==> src/rtl/trdb_pkg.sv <==
// Shared trace-debug widths.
//   XLEN      : instruction address / trap value width
//   CAUSE_LEN : trap cause width
package trdb_pkg;
  localparam int unsigned XLEN      = 32;
  localparam int unsigned CAUSE_LEN = 5;
endpackage

==> src/rtl/trdb_qual_pipe.sv <==
// trdb_qual_pipe: two-stage (tc = current, lc = last) qualification pipeline
// feeding the trace packet emitter. Each accepted retired instruction moves
// the tc stage into lc and loads the presented instruction into tc, tagging
// first-qualified / unqualified edges of trace regions and a periodic resync
// every RESYNC_MAX consecutive qualified entries.
//
// Ports
//   clk_i, rst_ni            : clock, async active-low reset
//   valid_i                  : retired instruction presented this cycle
//   nc_qualified_i           : filter verdict for the presented instruction
//   trace_en_i               : tracing enabled (0 forces unqualified)
//   stall_i                  : downstream back-pressure, freezes the pipe
//   iaddr_i, cause_i, tval_i,
//   priv_lvl_i, exception_i,
//   interrupt_i              : instruction payload
//   tc_valid_o               : tc stage loaded on the previous edge
//   tc_qualified_o,
//   lc_qualified_o           : registered stage qualification
//   tc_first_qualified_o     : start of a trace region
//   tc_unqualified_o         : end of a trace region
//   tc_resync_o              : tc entry closes a resync window
//   tc_* payload, lc_* payload : registered stage payloads
module trdb_qual_pipe
  import trdb_pkg::*;
#(
  parameter int unsigned RESYNC_MAX = 16
) (
  input  logic                 clk_i,
  input  logic                 rst_ni,
  input  logic                 valid_i,
  input  logic                 nc_qualified_i,
  input  logic                 trace_en_i,
  input  logic                 stall_i,
  input  logic [XLEN-1:0]      iaddr_i,
  input  logic [CAUSE_LEN-1:0] cause_i,
  input  logic [XLEN-1:0]      tval_i,
  input  logic [1:0]           priv_lvl_i,
  input  logic                 exception_i,
  input  logic                 interrupt_i,
  output logic                 tc_valid_o,
  output logic                 tc_qualified_o,
  output logic                 lc_qualified_o,
  output logic                 tc_first_qualified_o,
  output logic                 tc_unqualified_o,
  output logic                 tc_resync_o,
  output logic [XLEN-1:0]      tc_iaddr_o,
  output logic [CAUSE_LEN-1:0] tc_cause_o,
  output logic [XLEN-1:0]      tc_tval_o,
  output logic [1:0]           tc_priv_lvl_o,
  output logic                 tc_exception_o,
  output logic                 tc_interrupt_o,
  output logic [XLEN-1:0]      lc_iaddr_o,
  output logic                 lc_exception_o,
  output logic                 lc_interrupt_o
);

  localparam logic [15:0] CNT_LAST = 16'(RESYNC_MAX - 1);

  logic step;
  logic q_in;

  // tc stage
  logic                 tc_valid_q,     tc_valid_d;
  logic                 tc_qual_q,      tc_qual_d;
  logic                 tc_resync_q,    tc_resync_d;
  logic [XLEN-1:0]      tc_iaddr_q,     tc_iaddr_d;
  logic [CAUSE_LEN-1:0] tc_cause_q,     tc_cause_d;
  logic [XLEN-1:0]      tc_tval_q,      tc_tval_d;
  logic [1:0]           tc_priv_q,      tc_priv_d;
  logic                 tc_exc_q,       tc_exc_d;
  logic                 tc_int_q,       tc_int_d;

  // lc stage
  logic                 lc_qual_q,      lc_qual_d;
  logic [XLEN-1:0]      lc_iaddr_q,     lc_iaddr_d;
  logic                 lc_exc_q,       lc_exc_d;
  logic                 lc_int_q,       lc_int_d;

  logic [15:0]          resync_cnt_q,   resync_cnt_d;

  assign step = valid_i && !stall_i;
  assign q_in = nc_qualified_i && trace_en_i;

  always_comb begin
    tc_valid_d   = step;
    tc_qual_d    = tc_qual_q;
    tc_resync_d  = tc_resync_q;
    tc_iaddr_d   = tc_iaddr_q;
    tc_cause_d   = tc_cause_q;
    tc_tval_d    = tc_tval_q;
    tc_priv_d    = tc_priv_q;
    tc_exc_d     = tc_exc_q;
    tc_int_d     = tc_int_q;
    lc_qual_d    = lc_qual_q;
    lc_iaddr_d   = lc_iaddr_q;
    lc_exc_d     = lc_exc_q;
    lc_int_d     = lc_int_q;
    resync_cnt_d = resync_cnt_q;

    if (step) begin
      lc_qual_d  = tc_qual_q;
      lc_iaddr_d = tc_iaddr_q;
      lc_exc_d   = tc_exc_q;
      lc_int_d   = tc_int_q;

      tc_qual_d  = q_in;
      tc_iaddr_d = iaddr_i;
      tc_cause_d = cause_i;
      tc_tval_d  = tval_i;
      tc_priv_d  = priv_lvl_i;
      tc_exc_d   = exception_i;
      tc_int_d   = interrupt_i;

      // A first-qualified entry restarts the window instead of counting,
      // so a resync can never coincide with the start of a region.
      if (!q_in || !tc_qual_q) begin
        resync_cnt_d = '0;
        tc_resync_d  = 1'b0;
      end else if (resync_cnt_q >= CNT_LAST) begin
        resync_cnt_d = '0;
        tc_resync_d  = 1'b1;
      end else begin
        resync_cnt_d = resync_cnt_q + 16'd1;
        tc_resync_d  = 1'b0;
      end
    end
  end

  always_ff @(posedge clk_i or negedge rst_ni) begin
    if (!rst_ni) begin
      tc_valid_q   <= 1'b0;
      tc_qual_q    <= 1'b0;
      tc_resync_q  <= 1'b0;
      tc_iaddr_q   <= '0;
      tc_cause_q   <= '0;
      tc_tval_q    <= '0;
      tc_priv_q    <= '0;
      tc_exc_q     <= 1'b0;
      tc_int_q     <= 1'b0;
      lc_qual_q    <= 1'b0;
      lc_iaddr_q   <= '0;
      lc_exc_q     <= 1'b0;
      lc_int_q     <= 1'b0;
      resync_cnt_q <= '0;
    end else begin
      tc_valid_q   <= tc_valid_d;
      tc_qual_q    <= tc_qual_d;
      tc_resync_q  <= tc_resync_d;
      tc_iaddr_q   <= tc_iaddr_d;
      tc_cause_q   <= tc_cause_d;
      tc_tval_q    <= tc_tval_d;
      tc_priv_q    <= tc_priv_d;
      tc_exc_q     <= tc_exc_d;
      tc_int_q     <= tc_int_d;
      lc_qual_q    <= lc_qual_d;
      lc_iaddr_q   <= lc_iaddr_d;
      lc_exc_q     <= lc_exc_d;
      lc_int_q     <= lc_int_d;
      resync_cnt_q <= resync_cnt_d;
    end
  end

  assign tc_valid_o           = tc_valid_q;
  assign tc_qualified_o       = tc_qual_q;
  assign lc_qualified_o       = lc_qual_q;
  assign tc_first_qualified_o = tc_valid_q && tc_qual_q && !lc_qual_q;
  assign tc_unqualified_o     = tc_valid_q && lc_qual_q && !tc_qual_q;
  assign tc_resync_o          = tc_valid_q && tc_resync_q;
  assign tc_iaddr_o           = tc_iaddr_q;
  assign tc_cause_o           = tc_cause_q;
  assign tc_tval_o            = tc_tval_q;
  assign tc_priv_lvl_o        = tc_priv_q;
  assign tc_exception_o       = tc_exc_q;
  assign tc_interrupt_o       = tc_int_q;
  assign lc_iaddr_o           = lc_iaddr_q;
  assign lc_exception_o       = lc_exc_q;
  assign lc_interrupt_o       = lc_int_q;

endmodule
==> config.mk <==
export PLATFORM = asap7
export DESIGN_NAME = trdb_qual_pipe
export DESIGN_NICKNAME = d
export VERILOG_FILES = /design/src/rtl/trdb_pkg.sv /design/src/rtl/trdb_qual_pipe.sv
export SDC_FILE = /design/constraint.sdc
export NUM_CORES = 1
export LEC_CHECK = 0
export ABC_AREA = 1
export BUFFER_PORTS_ARGS = -buffer_cell BUFx2_ASAP7_75t_R
export CAP_MARGIN = 20
export CORE_ASPECT_RATIO = 1.4
export CORE_MARGIN = 0.75
export CORE_UTILIZATION = 50
export CORNER = TC
export DETAILED_ROUTE_END_ITERATION = 10
export GPL_TIMING_DRIVEN = 0
export PLACE_DENSITY = 0.88
export SLEW_MARGIN = 10
export SYNTH_ARGS = -nofsm -noshare
export SYNTH_HDL_FRONTEND = slang
export SYNTH_SLANG_ARGS = --single-unit
export TNS_END_PERCENT = 20
==> constraint.sdc <==
# times in ps, capacitances in fF
create_clock -name clk_i -period 250 [get_ports clk_i]
set_input_delay 37.5 -clock clk_i [delete_from_list [all_inputs] [get_ports clk_i]]
set_output_delay 37.5 -clock clk_i [all_outputs]
set_load 1 [all_outputs]
### Word-level counts from Yosys, hierarchy flattened

Cells that the tools add are included.

* bits of input ports: 79
* register bits: 127
* logic and storage cells: 32
* output and inout port bits: 113

* $lt $le $gt $ge: 1
* $add $sub $neg: 1
* muxes and demuxes: 4
* reduce and logical (&&, ||, !) cells: 12

Operator list (count)
* two-way mux 16 bit: 2
* adder 16 x 1 -> 16 bit (second input constant): 1
* greater-or-equal comparator 16 x 4 -> 1 bit (second input constant): 1
* logical AND 1 bit: 7
* logical NOT 1 bit: 4
* two-way mux 1 bit: 2
* logical OR 1 bit: 1

### Depth between registers and ports, before layout

Gate-level depths: netlist of the first run.

* word-level depth: 4
* mapped depth: 6
* depth with buffers taken out: 5

### Least setup slack after synthesis of the first run

No wires, ideal clock.

* kind: reg2reg
* start point: register resync_cnt_q[0]
* end point: register resync_cnt_q[0]
* slack: 61.5 ps
* arrival: 164.5 ps
* stages on the path, launching flop included: 5
* period minus slack after synthesis: 188.5 ps
* buffers on the path: 0
* data required time: 226.0 ps
* path through: DFFASRHQNx1 > NOR2x1 > NAND2x1 > AOI21x1 > NOR2x1

* longest elaborated chain between the ends: 3

RTL lines
* start: declaration: line trdb_qual_pipe.sv:79 `logic [15:0] resync_cnt_q, resync_cnt_d;`
* start signal: assignment: line trdb_qual_pipe.sv:159 `resync_cnt_q <= resync_cnt_d;`
* adder 16 x 1 -> 16 bit or greater-or-equal comparator 16 x 4 -> 1 bit (tied branches): line trdb_qual_pipe.sv:123, trdb_qual_pipe.sv:119
* two-way mux 16 bit *: line trdb_qual_pipe.sv:119 `end else if (resync_cnt_q >= CNT_LAST) begin`
* two-way mux 16 bit *: line trdb_qual_pipe.sv:116 `if (!q_in || !tc_qual_q) begin`

Every way passes the cells marked *; elsewhere a longest branch is shown, timed or not.
A chain may end at the register's enable or synchronous reset.

### Worst setup path after layout of the first run

* start point: register tc_qual_q, in the netlist tc_qualified_o
* end point: output tc_unqualified_o

* longest elaborated chain between the ends: 2

RTL lines
* start: declaration: line trdb_qual_pipe.sv:64 `logic tc_qual_q, tc_qual_d;`
* start signal: assignment: line trdb_qual_pipe.sv:147 `tc_qual_q <= tc_qual_d;`
* logical NOT 1 bit: line trdb_qual_pipe.sv:167 `assign tc_unqualified_o = tc_valid_q && lc_qual_q && !tc_qual_q;`
* logical AND 1 bit: line trdb_qual_pipe.sv:167
* end: declaration: line trdb_qual_pipe.sv:44 `output logic tc_unqualified_o,`

No other way between the ends.

==> results of run 1 <==
[metrics by stage]
step	TNS (ps)	instances	hold slack (ps)
after global routing	-9.68	1099	4.30
after global placement	0	910	62.0
after detailed placement	0	912	52.6
after floorplan	0	615	16.3
final	0	1099	4.65
after CTS	-1.71	1098	0.635
[timing repair]
action	in CTS	in global routing
gates resized for setup	2	2
setup buffers	3	1
endpoints found under the hold margin	102	0
endpoints found under the setup margin	2	2
hold buffers	151	0
pin swaps	1	0
[power breakdown]
group          leakage (uW)  internal (uW)  switching, uW
combinational        0.0487            201            177
clock               0.00681            337            243
sequential           0.0194            526           59.3
[state kept, by name, indices dropped and copies added, names as in the netlist]
name,count
resync_cnt_q,4
tc_valid_o,1
tc_exception_o,1
tc_iaddr_o,32
tc_cause_o,5
tc_tval_o,32
tc_qualified_o,1
tc_resync_q,1
lc_exception_o,1
lc_interrupt_o,1
lc_iaddr_o,32
lc_qualified_o,1
tc_interrupt_o,1
tc_priv_lvl_o,2
[cell type report]
| cell class | instances | area, um^2 | share of cell area |
|---|---|---|---|
| clock buffer | 21 | 3.89 | 0.0348 |
| tap | 104 | 3.03 | 0.0271 |
| sequential | 115 | 43.6 | 0.389 |
| timing repair buffer | 348 | 26.2 | 0.234 |
| clock inverter | 11 | 0.948 | 0.00846 |
| buffer | 24 | 2.22 | 0.0198 |
| inverter | 115 | 5.07 | 0.0453 |
| tie | 115 | 5.03 | 0.0449 |
| multi-input combinational | 246 | 22.0 | 0.196 |
[per-layer routing]
layer  global-route usage  share of wire
M7                      0              0
M6                      0              0
M5                 0.0504          0.072
M4                 0.0340          0.082
M3                  0.295           0.56
M2                  0.223           0.28
[worst max-delay path: stages, from the launching register on]
cell,delay [ps]
DFFASRHQNx1,61
BUFx3,25
AND3x1,25
BUFx3,18
[worst paths after layout]
check | from | to | slack [ps] | cells after the start
setup / recovery | tc_qualified_o$_DFFE_PN0P_ | tc_unqualified_o | 0.9 | 3
setup reg to reg | resync_cnt_q[0]$_DFFE_PN0P_ | resync_cnt_q[1]$_DFFE_PN0P_ | 48 | 4
hold reg to reg | lc_iaddr_o[20]$_DFFE_PN0P_ | lc_iaddr_o[20]$_DFFE_PN0P_ | 70 | 2
hold / removal | trace_en_i | tc_qualified_o$_DFFE_PN0P_ | 5 | 4
min in group asynchronous | rst_ni | tc_tval_o[0]$_DFFE_PN0P_ | 6 | 4
max in group asynchronous | rst_ni | tc_iaddr_o[19]$_DFFE_PN0P_ | 172 | 5
[cell usage in the layout (no fill, tap or decap)]
cell and instances:
AO21x1 109, AOI21x1 4, BUFx10 17, INVx4 4
BUFx12f 1, NAND2x1 7, AND3x1 2, BUFx4 2
XNOR2x2 1, INVx1 112, INVx3 4, INVx5 3
AND2x2 1, BUFx8 1, OAI21x1 2, DFFASRHQNx1 115
BUFx24 2, INVx2 3, BUFx2 355, BUFx4f 1
TIEHIx1 115, NOR2x1 117, BUFx6f 2, NOR3x1 2
BUFx3 12, NOR2x2 1
[kinds of logic after synthesis]
family / Yosys count / share of synthesized area
buffers and inverters: 139 / 0.0996
AND/OR/NAND/NOR: 130 / 0.159
AO/OA/AOI/OAI: 115 / 0.140
flip-flops: 115 / 0.598
XOR/XNOR: 1 / 0.00220
other: 1 / 0.000600
==> metrics, run 1 <==
Root Buffer=BUFx4; initial drt markers=111; cell count after synthesis=501; grt ovf=0; most common cell in the netlist=NOR2x1; Row Count=52; Max-slew headroom=0.618; Unique masters post-synth=19; post-route setup slack=0.867 ps; PortBufs=191; Yosys warnings=1; VDD IR max=0.00644 V; CTS tree=built; Placement Cell Area=95.7 um^2; gr usage total=0.124; CTS max path bufs=2; Core Util, Final=0.786; Die ar.=185 um^2; H-tree lvl count=4; actual slew at the worst max-slew pin=122 ps; GP Congestion=0.552; Finished Cell Area=112 um^2; drt first pass iters=4; post-DP HPWL=1.20 mm; Max Slew Vio Count=0; Top Ports=192; Post-Syn Area=72.9 um^2; Top FF cell, synth=DFFASRHQNx1; status=finished, final reports clean; routed len/inst=1.68 um; Lkg Pwr=0.0749 uW; Clock Sinks=115; DR WL M3=1.03 mm; Hold Crit Class=input pin to flop; Area growth syn-to-layout=53.7%; vias per inst=5.61; top post-synthesis cells by count=NOR2x1, DFFASRHQNx1, INVx1; Min Clock Period, post-route=249 ps; Setup-failing EPs final=0; sequential area share after synthesis=0.598; final hold violation count=0; pwr dens=13800 nW/um^2; first-pass GRT wire length=2.92 mm; post-route clock period utilization=0.997; Nets=1061; M2 wire length=525 um; nature of the critical path endpoint=output port; Routed Antenna Nets=0; Fillers=579; Antenna diodes=0; total length of routed wires=1.84 mm; WL M4=152 um; Setup Skew=6.49 ps; largest net degree at the start of global routing=45; DRC Markers=0; CTS Buf Count=17; Clock Latency Late Sink=82 ps; Synth area leaders=DFFASRHQNx1, NOR2x1, AO21x1; CP Data Required Time=213 ps; Syn Area/Cell=0.145 um^2; Die Y=15.8 um; Setup WS pre-CTS=41.3 ps; CTS clk-pin slew, worst paths=14 ps; share of cells above drive strength 1=0.412; Starting Density=0.511; Core ar.=143 um^2; post-synthesis async set-or-reset flop share=1.00; overall power=1540 uW; die span in x=11.7 um; critical-path maximum fanout=3; Crit path arrival time=212 ps; vias post-DR=6160; f_max=4.01 GHz; leading area contributor after synthesis=DFFASRHQNx1; Yosys reg bits=115; RSZ-0062 raised after global routing=true; Yosys top cell area share=0.598; vias in the first global route=6298; Worst setup SP type=flop; max cap viols=0; critical path class=flop to output port
(Power assumes the default switching activity.)
==> run 2, diff against run 1 <==
Settings changed: CORE_UTILIZATION 50 to 52, MAX_ROUTING_LAYER set to M5, PLACE_DENSITY 0.88 to 0.91.
==> metrics, run 2 (same netlist as run 1, synthesis figures left out) <==
vias post-DR=6161; RSZ-0062 raised after global routing=true; critical path class=flop to output port; Row Count=51; Clock Sinks=115; Core Util, Final=0.818; Lkg Pwr=0.0759 uW; Placement Cell Area=95.7 um^2; commonest non-fill, non-tap cell in the layout=BUFx2; Clock Latency Late Sink=81 ps; CTS clk-pin slew, worst paths=14 ps; post-route clock period utilization=0.994; actual slew at the worst max-slew pin=74.7 ps; Max Slew Vio Count=0; DRC Markers=0; max cap viols=0; PortBufs=191; post-DP HPWL=1.19 mm; Core ar.=138 um^2; die span in x=11.5 um; initial drt markers=155; vias per inst=5.62; first-pass GRT wire length=3.04 mm; Worst setup SP type=flop; most frequent cells in the layout=BUFx2, NOR2x1, DFFASRHQNx1, TIEHIx1, INVx1; Antenna diodes=0; Max-slew headroom=0.767; critical-path maximum fanout=3; Min Clock Period, post-route=249 ps; Die Y=15.5 um; Area growth syn-to-layout=54.4%; Hold WS=5.51 ps; Worst Setup SP=tc_valid_o$_DFF_PN0_; Hold Crit Class=input pin to flop; Top Ports=192; CTS max path bufs=2; Crit path arrival time=211 ps; largest net degree at the start of global routing=51; Die ar.=178 um^2; Worst Path Buf+Inv=2; share of cells above drive strength 1=0.412; drt first pass iters=5; Root Buffer=BUFx4; Routed Antenna Nets=0; Fillers=519; status=finished, final reports clean; Setup Skew=4.61 ps; final setup TNS=0 ps; f_max=4.02 GHz; Nets=1061; delay-heaviest family, CP=flip-flops; vias in the first global route=6336; nature of the critical path endpoint=output port; routed len/inst=1.72 um; pwr dens=14300 nW/um^2; hold_sp=nc_qualified_i; Setup-failing EPs final=0; max incr delay on CP=64 ps; CTS tree=built; R2R Path Start=resync_cnt_q[0]$_DFFE_PN0P_; Starting Density=0.530; cells along the critical path=INVx2, AND3x1, BUFx3; CP Data Required Time=213 ps; VDD IR max=0.00737 V; final hold violation count=0; grt ovf=0; GP Congestion=0.620; total length of routed wires=1.89 mm; CTS Buf Count=17; gr usage total=0.173; Finished Cell Area=113 um^2; H-tree lvl count=4; CP max stage cell=DFFASRHQNx1
==> run 2: changes by cell type in the layout (fill, tap and decap cells not counted) <==
cell	delta
INVx3	-1
BUFx10	+4
BUFx8	+2
INVx4	-2
INVx5	-3
==> run 2: report_power, final <==
| group | internal (uW) | switching, uW | total (uW) |
|---|---|---|---|
| logic | 201 | 178 | 380 |
| registers | 526 | 59.3 | 585 |
| clock network | 417 | 227 | 645 |
| total | 1140 | 465 | 1610 |
==> run 2: layer usage <==
metal	GRT usage	up-vias	wire length, um
M7	-	-	0
M2	0.252	3226	571
M1	-	2340	-
M5	0.0525	0	108
M3	0.305	457	1050
M4	0.0353	138	162
M6	-	0	0
==> run 2: repair_timing <==
item / in CTS / in global routing
gates resized for setup: 2 / 3
pin swaps: 0 / 1
endpoints found under the setup margin: 2 / 3
hold buffers: 152 / 0
hold endpoints to repair: 91 / 0
setup buffers: 3 / 0
==> run 2: cell type report <==
type | count | area (um^2) | share of cell area
Clock buffer | 27 | 5.06 | 0.0450
Buffer | 24 | 2.22 | 0.0197
Multi-Input combinational cell | 246 | 22.0 | 0.195
Timing Repair Buffer | 348 | 26.2 | 0.233
Inverter | 115 | 5.07 | 0.0451
Clock inverter | 5 | 0.394 | 0.00350
Sequential cell | 115 | 43.6 | 0.387
Tap cell | 102 | 2.97 | 0.0264
Tie cell | 115 | 5.03 | 0.0447
==> run 2: path summary, 6_finish.rpt <==
check | depth (start not counted) | slack [ps] | endpoint
max in group asynchronous | 4 | 195 | resync_cnt_q[1]$_DFFE_PN0P_
worst max-delay path | 3 | 1 | tc_first_qualified_o
worst min register to register | 2 | 69 | lc_iaddr_o[20]$_DFFE_PN0P_
min in group asynchronous | 4 | 14 | tc_tval_o[9]$_DFFE_PN0P_
worst min-delay path | 4 | 6 | tc_qualified_o$_DFFE_PN0P_
worst max register to register | 4 | 47 | resync_cnt_q[1]$_DFFE_PN0P_
==> run 2: worst min-delay path: cells and delay by family <==
kind                   cells  cell delay (ps)
and+or+nand+nor            2               26
buffers and inverters      1               17
AOI/OAI and AO/OA          1               19
==> run 2: per-stage QoR <==
step / setup slack (ps) / total power, uW / cells
after CTS: -0.649 / 1600 / 1097
after global placement: 10.2 / 911 / 908
after floorplan: 61.5 / 776 / 615
after global routing: -7.53 / 1650 / 1097
final: 1.45 / 1610 / 1097
after detailed placement: 42.1 / 920 / 910
==> run 3, diff against run 2 <==
--- a/constraint.sdc
+++ b/constraint.sdc
@@ -3,3 +3,3 @@
 set_input_delay 37.5 -clock clk_i [delete_from_list [all_inputs] [get_ports clk_i]]
 set_output_delay 37.5 -clock clk_i [all_outputs]
-set_load 1 [all_outputs]
+set_load 0.5 [all_outputs]
==> metrics, run 3 (same netlist as run 1, synthesis figures left out) <==
pwr dens=14200 nW/um^2; Crit path arrival time=210 ps; CTS tree=built; max cap viols=0; Min Clock Period, post-route=248 ps; Routed Antenna Nets=0; die span in x=11.5 um; Placement Cell Area=95.7 um^2; Starting Density=0.530; drt first pass iters=4; final hold violation count=0; vias per inst=5.63; Hold WS=5.95 ps; first-pass GRT wire length=3.03 mm; DRC Markers=0; Core ar.=138 um^2; post-DP HPWL=1.19 mm; DR WL M3=1.04 mm; CP Data Required Time=213 ps; commonest non-fill, non-tap cell in the layout=BUFx2; Setup-failing EPs final=0; initial drt markers=151; critical-path maximum fanout=3; Fillers=518; VDD IR max=0.00732 V; routed len/inst=1.72 um; Finished Cell Area=113 um^2; critical path class=flop to output port; CTS clk-pin slew, worst paths=14 ps; CTS Buf Count=17; grt ovf=0; Nets=1061; Die ar.=178 um^2; Hold Crit Class=input pin to flop; share of cells above drive strength 1=0.412; Setup Skew=4.77 ps; total length of routed wires=1.89 mm; Top Ports=192; Root Buffer=BUFx4; RSZ-0062 raised after global routing=true; Max Slew Vio Count=0; nature of the critical path endpoint=output port; Clock Latency Late Sink=81 ps; Area growth syn-to-layout=54.4%; Worst setup SP type=flop; status=finished, final reports clean; M2 wire length=576 um; Clock Sinks=115; Max-slew headroom=0.764; Die Y=15.5 um; GP Congestion=0.620; Row Count=51; post-route clock period utilization=0.991; Antenna diodes=0; f_max=4.04 GHz; PortBufs=191; vias in the first global route=6329; most frequent cells in the layout=BUFx2, NOR2x1, DFFASRHQNx1, TIEHIx1, INVx1; H-tree lvl count=4; largest net degree at the start of global routing=51; actual slew at the worst max-slew pin=75.5 ps; Lkg Pwr=0.0759 uW; vias post-DR=6179; WL M4=165 um; gr usage total=0.173; CTS max path bufs=2
run 3: power breakdown:
group	internal (uW)	switching [uW]
clock network	417	227
logic	200	164
registers	526	59.3
total	1140	450
run 3: metrics by stage:
stage	std cells	power (uW)	setup slack, ps	utilization	TNS [ps]
finish	1097	1590	2.18	0.818	0
floorplan	615	761	61.5	-	0
global route	1097	1640	-6.67	0.818	-10.7
global placement	908	895	10.2	0.689	0
detailed placement	910	905	42.1	0.695	0
CTS	1096	1590	-2.01	0.817	-2.01
run 3: area by class of cell:
class | count | area, um^2 | area share
plain buffers | 24 | 2.22 | 0.0197
flip-flops and latches | 115 | 43.6 | 0.387
well taps | 102 | 2.97 | 0.0264
clock inverters | 5 | 0.394 | 0.00350
inverters | 115 | 5.07 | 0.0451
tie cells | 115 | 5.03 | 0.0447
multi-input cells | 246 | 22.0 | 0.195
clock buffers | 27 | 5.06 | 0.0450
repair buffers | 348 | 26.2 | 0.233
run 3: metal layers:
| metal | part of all wire | global-route usage | up-vias |
|---|---|---|---|
| M1 | - | - | 2340 |
| M2 | 0.30 | 0.252 | 3236 |
| M3 | 0.55 | 0.303 | 463 |
| M4 | 0.087 | 0.0353 | 140 |
| M5 | 0.058 | 0.0525 | 0 |
| M6 | 0 | - | 0 |
| M7 | 0 | - | - |
run 3: path summary, 6_finish.rpt:
check	startpoint	endpoint	slack (ps)	cells past startpoint
min in group asynchronous	rst_ni	tc_tval_o[9]$_DFFE_PN0P_	14	4
worst min register to register	lc_iaddr_o[20]$_DFFE_PN0P_	lc_iaddr_o[20]$_DFFE_PN0P_	69	2
max in group asynchronous	rst_ni	lc_iaddr_o[29]$_DFFE_PN0P_	195	4
worst max register to register	resync_cnt_q[0]$_DFFE_PN0P_	resync_cnt_q[1]$_DFFE_PN0P_	47	4
worst min-delay path	nc_qualified_i	tc_qualified_o$_DFFE_PN0P_	6	4
worst max-delay path	tc_valid_o$_DFF_PN0_	tc_first_qualified_o	2	3
run 3: critical path, cell delays in order (launching register included):
cell         delay (ps)
DFFASRHQNx1          64
INVx2                18
AND3x1               28
BUFx3                17
run 3: what timing repair did:
action | 4_1_cts | 5_1_grt
endpoints found under the hold margin | 91 | 0
pin swaps | 0 | 1
resized for setup | 1 | 3
endpoints found under the setup margin | 2 | 2
setup buffers | 2 | 1
hold buffers | 152 | 0
